===== src/rtl/imsic_pkg.sv =====
// imsic_pkg: constants, CSR offsets and request type shared by the IMSIC blocks.
package imsic_pkg;
    localparam int IMSIC_NR_INTP_FILES   = 7;
    localparam int IMSIC_XLEN            = 64;
    localparam int IMSIC_NR_SRC_WIDTH    = 8;
    localparam int IMSIC_NR_REG          = 1;
    localparam int IMSIC_INTP_FILE_WIDTH = 3;
    localparam int IMSIC_EIP_BIT_W       = $clog2(IMSIC_XLEN);
    localparam int IMSIC_NR_EIP          = IMSIC_NR_INTP_FILES * IMSIC_NR_REG;

    localparam logic [11:0] EIDELIVERY_OFF  = 12'h070;
    localparam logic [11:0] EITHRESHOLD_OFF = 12'h072;
    localparam logic [11:0] EIP0_OFF        = 12'h080;
    localparam logic [11:0] EIE0_OFF        = 12'h0C0;

    typedef struct packed {
        logic [IMSIC_INTP_FILE_WIDTH-1:0] file;
        logic [IMSIC_NR_SRC_WIDTH-1:0]    id;
    } msi_req_t;
endpackage


===== src/rtl/imsic_msi_fifo.sv =====
// imsic_msi_fifo: generic synchronous FIFO with occupancy count and full/empty flags.
module imsic_msi_fifo #(
    parameter int DEPTH = 4,
    parameter type T = logic
) (
    input  logic                     clk,
    input  logic                     rstn,
    input  logic                     push,
    input  logic                     pop,
    input  T                         wr_data,
    output T                         rd_data,
    output logic                     full,
    output logic                     empty,
    output logic [$clog2(DEPTH):0]   count
);
    localparam int AW = $clog2(DEPTH);
    T mem [DEPTH];
    logic [AW-1:0] wr_ptr, rd_ptr;
    always_ff @(posedge clk or negedge rstn) begin
        if (!rstn) begin
            wr_ptr <= '0;
            rd_ptr <= '0;
            count  <= '0;
        end else begin
            if (push) wr_ptr <= wr_ptr + 1'b1;
            if (pop) rd_ptr <= rd_ptr + 1'b1;
            count <= count + (AW+1)'(push) - (AW+1)'(pop);
        end
    end
    // Entries need no reset: they are only read while count says they are live.
    always_ff @(posedge clk) begin
        if (push) mem[wr_ptr] <= wr_data;
    end
    assign rd_data = mem[rd_ptr];
    assign full    = count == (AW+1)'(DEPTH);
    assign empty   = count == '0;
endmodule


===== src/rtl/imsic_msi_pend.sv =====
// imsic_msi_pend: buffers MSI setipnum writes and merges them with software
// eip writes into the per-file pending-bit registers.
module imsic_msi_pend
    import imsic_pkg::*;
#(
    parameter int NR_INTP_FILES   = IMSIC_NR_INTP_FILES,
    parameter int XLEN            = IMSIC_XLEN,
    parameter int NR_SRC_WIDTH    = IMSIC_NR_SRC_WIDTH,
    parameter int NR_REG          = IMSIC_NR_REG,
    parameter int INTP_FILE_WIDTH = IMSIC_INTP_FILE_WIDTH,
    parameter int FIFO_DEPTH      = 4
) (
    input  logic                                         clk,
    input  logic                                         rstn,
    input  logic                                         msi_vld,
    output logic                                         msi_rdy,
    input  logic [INTP_FILE_WIDTH-1:0]                   msi_intp_file_sel,
    input  logic [NR_SRC_WIDTH-1:0]                      msi_setipnum,
    input  logic [NR_INTP_FILES*NR_REG-1:0][XLEN-1:0]    eip_sw,
    input  logic [NR_INTP_FILES*NR_REG-1:0]              eip_sw_wr,
    output logic [NR_INTP_FILES*NR_REG-1:0][XLEN-1:0]    eip_final,
    output logic                                         msi_drop
);
    localparam int NR_EIP = NR_INTP_FILES * NR_REG;
    localparam int BIT_W  = $clog2(XLEN);

    msi_req_t                    push_req, head;
    logic                        full, empty, head_ok, stall, pop;
    logic [$clog2(FIFO_DEPTH):0] unused_count;
    logic [NR_EIP-1:0]           hit, set;
    logic [BIT_W-1:0]            bit_idx;
    logic [NR_EIP-1:0][XLEN-1:0] eip;

    assign push_req = '{file: msi_intp_file_sel, id: msi_setipnum};
    assign msi_rdy  = !full;

    imsic_msi_fifo #(.DEPTH(FIFO_DEPTH), .T(msi_req_t)) u_fifo (
        .clk     (clk),
        .rstn    (rstn),
        .push    (msi_vld && msi_rdy),
        .pop     (pop),
        .wr_data (push_req),
        .rd_data (head),
        .full    (full),
        .empty   (empty),
        .count   (unused_count)
    );

    always_comb begin
        bit_idx = head.id[BIT_W-1:0];
        head_ok = !empty && int'(head.file) < NR_INTP_FILES
                  && int'(head.id) < NR_REG * XLEN && head.id != '0;
        for (int k = 0; k < NR_EIP; k++)
            hit[k] = head_ok && (int'(head.file) * NR_REG + (int'(head.id) >> BIT_W) == k);
    end

    // A software write to the target register wins and holds the head back a cycle.
    assign stall    = |(hit & eip_sw_wr);
    assign pop      = !empty && !stall;
    assign set      = stall ? '0 : hit;
    assign msi_drop = !empty && !head_ok;

    always_ff @(posedge clk or negedge rstn) begin
        if (!rstn) begin
            eip <= '0;
        end else begin
            for (int k = 0; k < NR_EIP; k++)
                if (eip_sw_wr[k]) eip[k] <= eip_sw[k] & ~(XLEN'(k % NR_REG == 0));
                else if (set[k]) eip[k][bit_idx] <= 1'b1;
        end
    end

    assign eip_final = eip;
endmodule


===== config.mk =====
export PLATFORM = asap7
export DESIGN_NAME = imsic_msi_pend
export DESIGN_NICKNAME = d
export VERILOG_FILES = /design/src/rtl/imsic_pkg.sv /design/src/rtl/imsic_msi_fifo.sv /design/src/rtl/imsic_msi_pend.sv
export SDC_FILE = /design/constraint.sdc
export NUM_CORES = 1
export LEC_CHECK = 0
export ABC_AREA = 0
export BUFFER_PORTS_ARGS = -buffer_cell BUFx2_ASAP7_75t_R
export CAP_MARGIN = 20
export CELL_PAD_IN_SITES_DETAIL_PLACEMENT = 0
export CELL_PAD_IN_SITES_GLOBAL_PLACEMENT = 1
export CORE_MARGIN = 1.5
export CORE_UTILIZATION = 45
export CORNER = WC
export CTS_BUF_LIST = BUFx8_ASAP7_75t_R
export CTS_CLUSTER_SIZE = 25
export DETAILED_ROUTE_END_ITERATION = 8
export PLACE_DENSITY = 0.94
export SLEW_MARGIN = 15
export SYNTH_ARGS = -nofsm -noshare
export SYNTH_HDL_FRONTEND = slang
export SYNTH_SLANG_ARGS = --single-unit

===== constraint.sdc =====
# times in ps, capacitances in fF
create_clock -name clk -period 2170 [get_ports clk]
set_clock_uncertainty 5 [all_clocks]
set_input_delay 0 -clock clk [delete_from_list [all_inputs] [get_ports clk]]
set_output_delay 0 -clock clk [all_outputs]
set_load 2 [all_outputs]

==> run_results.csv <==
group,metric,value,unit
outcome,outcome,"complete, but fails checks",
outcome,failed_checks,"hold timing",
synthesis,synth_top_cell_by_area,"DFFASRHQNx1",
clocking,cts_made_buffers,67,
pwr,power,824,uW
layout,utilization,0.754,
synthesis,synthAdderAreaFrac,0.00108,
clocking,cts_tree,"done",
timing,fin_crit,1306,ps
timing,setup_viol,0,
clocking,cts_root_buf,"BUFx8",
worst_hold_path,whs_endpoint,"eip_final[3]$_DFFE_PN0P_",
routing,wl_per_cell,3.12,microns
worst_setup_path,critPathMaxFanout,28,
placement,dpl.hpwl,10800,microns
routing,viasPerCell,7.40,
layout,fin_area,624,sq um
placement,io_buffer_count,911,
routing,drt_iter0_drc,1386,
pwr,p_per_area,1320,nW/um^2
worst_hold_path,hold_start,"eip_sw_wr[0]",
timing,hold_viol,98,
clocking,clk_latency,130,ps
floorplanning,die_area,1020,sq um
placement,place_area,463,sq um
synthesis,synth_compound_area_frac,0.285,
worst_setup_path,path_cells,"BUFx2, INVx1, OA211x2, NOR2x1, FAx1, INVx1, AND4x1, AO21x1, AO221x1, BUFx2, OR5x1, BUFx2, OA211x2, AOI21x1, BUFx2",
timing,final.setup.tns,0,ps
layout,drive_gt1_frac,0.575,
routing,ant_nets,0,
timing,rsz0062_at_grt,"false",
floorplanning,row_count,106,
synthesis,synth_top_area_share,0.456,
timing,slew_headroom,0.146,
timing,post-route-period-util,0.602,
worst_setup_path,cp.arrival,1420,ps
clocking,clkSinkCount,499,
timing,hold_ws,-36.9,ps
worst_setup_path,max_stage_delay,155,ps
worst_setup_path,crit_slowest_cell,"OR5x1",
grt,overflow,0,
layout,final_nets,6567,
synthesis,yosysWarnings,1,
worst_setup_path,setup.worst_path.start_class,"flip-flop",
worst_setup_path,regToRegStartpoint,"u_fifo.rd_ptr[1]$_DFFE_PN0P_",
grt,grt_pass1_vias,34400,
synthesis,synth-seq-area-share,0.489,
layout,antennaDiodeCount,0,
worst_setup_path,r2r-end,"eip_final[182]$_DFFE_PN0P_",
floorplanning,die_w,32.0,microns
clocking,htreeDepth,3,
synthesis,syn_area,379,sq um
synthesis,synth-simple-area-share,0.0791,
grt,grt_max_degree,85,
worst_setup_path,cpMostUsedCell,"BUFx2",
timing,worst_pin_slew,273,ps
worst_setup_path,cp.required,2285,ps
worst_setup_path,r2r_slack,864,ps
synthesis,synth_seq_cells,499,
worst_setup_path,startpoint,"u_fifo.rd_ptr[1]$_DFFE_PN0P_",
worst_setup_path,r2r_cells,15,
timing,slew_viol_final,0,
layout,fill_cells,2857,
run,cap_viol_max_count,0,
synthesis,synth_xor_area_frac,0.00339,
synthesis,syn_inst,2819,
layout,syn_to_final_growth,64.9,%
placement,gp_congestion,0.616,
routing,post-route-drc-count,0,
clocking,clk_pin_slew,22,ps
synthesis,synth_comb_area_leader,"compound AO/OA/AOI/OAI gates",
floorplanning,die_h,32.0,microns
routing,first_pass_iters,5,
layout,multi_input_area,140,sq um
grt,grt_pass1_wl,22400,microns
timing,fmax,766,MHz
layout,ff_latch_area,185,sq um
floorplanning,io_pins,919,
worst_hold_path,worstHoldPathType,"primary input to flip-flop",
routing,vias,47400,
routing,drt-total-wl,20000,microns
grt,track_usage,0.181,
synthesis,synth_area_per_cell,0.134,sq um
floorplanning,start_util,0.457,
worst_hold_path,hold_depth,3,
pwr,p_leak,6.23,uW
worst_setup_path,path_class,"flip-flop to flip-flop",
pwr,ir_drop,1.16,mV
synthesis,yosys-top-cells-area,"DFFASRHQNx1, OA211x2, AOI21x1, INVx1, DFFHQNx1",
worst_setup_path,cp-end-kind,"flip-flop",
clocking,clockBufferDepth,3,
floorplanning,core_area,828,sq um
synthesis,synth_cell_types,34,
-- state kept, by name, summed over array words and instances, names as in the netlist --
register and flops:
u_fifo.count 3, u_fifo.mem 44, eip_final 448, u_fifo.wr_ptr 2
u_fifo.rd_ptr 2
-- through the flow --
step / hold WS (ps) / std cells / setup WS [ps]
4_1_cts: -114 / 5323 / 907
5_1_grt: -41.8 / 6405 / 828
3_5_place_dp: 23.6 / 4322 / 935
6_report: -36.9 / 6405 / 864
3_3_place_gp: 24.5 / 4318 / 936
2_1_floorplan: -33.2 / 3273 / 1273
-- cells in the final DEF (no fill, tap or decap), types with 8 or more instances in the layout --
cell type       n
BUFx2        2900
INVx1         890
DFFASRHQNx1   455
TIEHIx1       455
OA211x2       396
AOI21x1       385
NAND2x1        82
BUFx8          78
AND2x2         72
AND3x1         65
NOR2x1         64
AO221x1        51
AO21x1         50
DFFHQNx1       44
OR4x1          23
AOI22x1        14
OR3x1          10
INVx3           9
OR2x2           9
BUFx3           9
XNOR2x2         8
-- cells in the mapped netlist, drive strengths merged --
master       n
AND2        72
AND3        66
AND4         3
AO21        50
AO211        4
AO22         1
AO221       51
AOI21      385
AOI211       4
AOI22       14
BUF        186
DFFASRHQN  455
DFFHQN      44
FA           2
INV        873
NAND2       83
NOR2        64
NOR3         1
OA21         4
OA211      396
OAI21        7
OR2          9
OR3         10
OR4         24
OR5          2
TIEHI        1
XNOR2        8
-- per-layer routing --
| metal | vias to the layer above | wire length [microns] | global-route usage |
|---|---|---|---|
| M7 | - | 21 | 0 |
| M6 | 8 | 30 | 0 |
| M5 | 30 | 2000 | 0.0812 |
| M4 | 1695 | 3920 | 0.0922 |
| M3 | 7200 | 9480 | 0.365 |
| M2 | 23400 | 4510 | 0.355 |
| M1 | 15100 | - | - |
-- what timing repair did --
item                                    4_1_cts  5_1_grt
hold buffers                                889     1068
endpoints found under the hold margin       564      492
endpoints found under the setup margin        0        0
setup buffers                                 0        0
-- final cells by class --
cell class / count / area share
sequential: 499 / 0.297
tie: 455 / 0.0319
clock inverter: 36 / 0.00297
timing repair buffer: 2940 / 0.349
tap: 266 / 0.0124
inverter: 873 / 0.0616
multi-input combinational: 1260 / 0.224
clock buffer: 76 / 0.0213
-- logic make-up after synthesis --
group / Yosys count
other: 1
AO/OA/AOI/OAI: 916
adder cells (fa/ha/maj): 2
flip-flops: 499
XOR/XNOR: 8
AND/OR/NAND/NOR: 334
buffers and inverters: 1059
-- worst max-delay path by stage --
stage                                 endpoint  slack, ps
finish              eip_final[182]$_DFFE_PN0P_        864
global route        eip_final[182]$_DFFE_PN0P_        828
CTS                 eip_final[187]$_DFFE_PN0P_        907
detailed placement  eip_final[185]$_DFFE_PN0P_        935
global placement    eip_final[185]$_DFFE_PN0P_        936
floorplan            u_fifo.count[2]$_DFF_PN0_       1273
-- power by group --
part	switching, uW	total, uW	internal, uW
clock network	86.2	182	95.4
logic	233	398	160
registers	19.6	244	223
-- worst max-delay path, delay by kind of cell, from the launching register on --
kind | cells | cell delay, ps
buffers and inverters | 6 | 521
adder cells (fa/ha/maj) | 1 | 122
AND/OR/NAND/NOR | 3 | 250
AO/OA/AOI/OAI | 5 | 299
flip-flops | 1 | 80
Power figures use the tool's default switching activity.
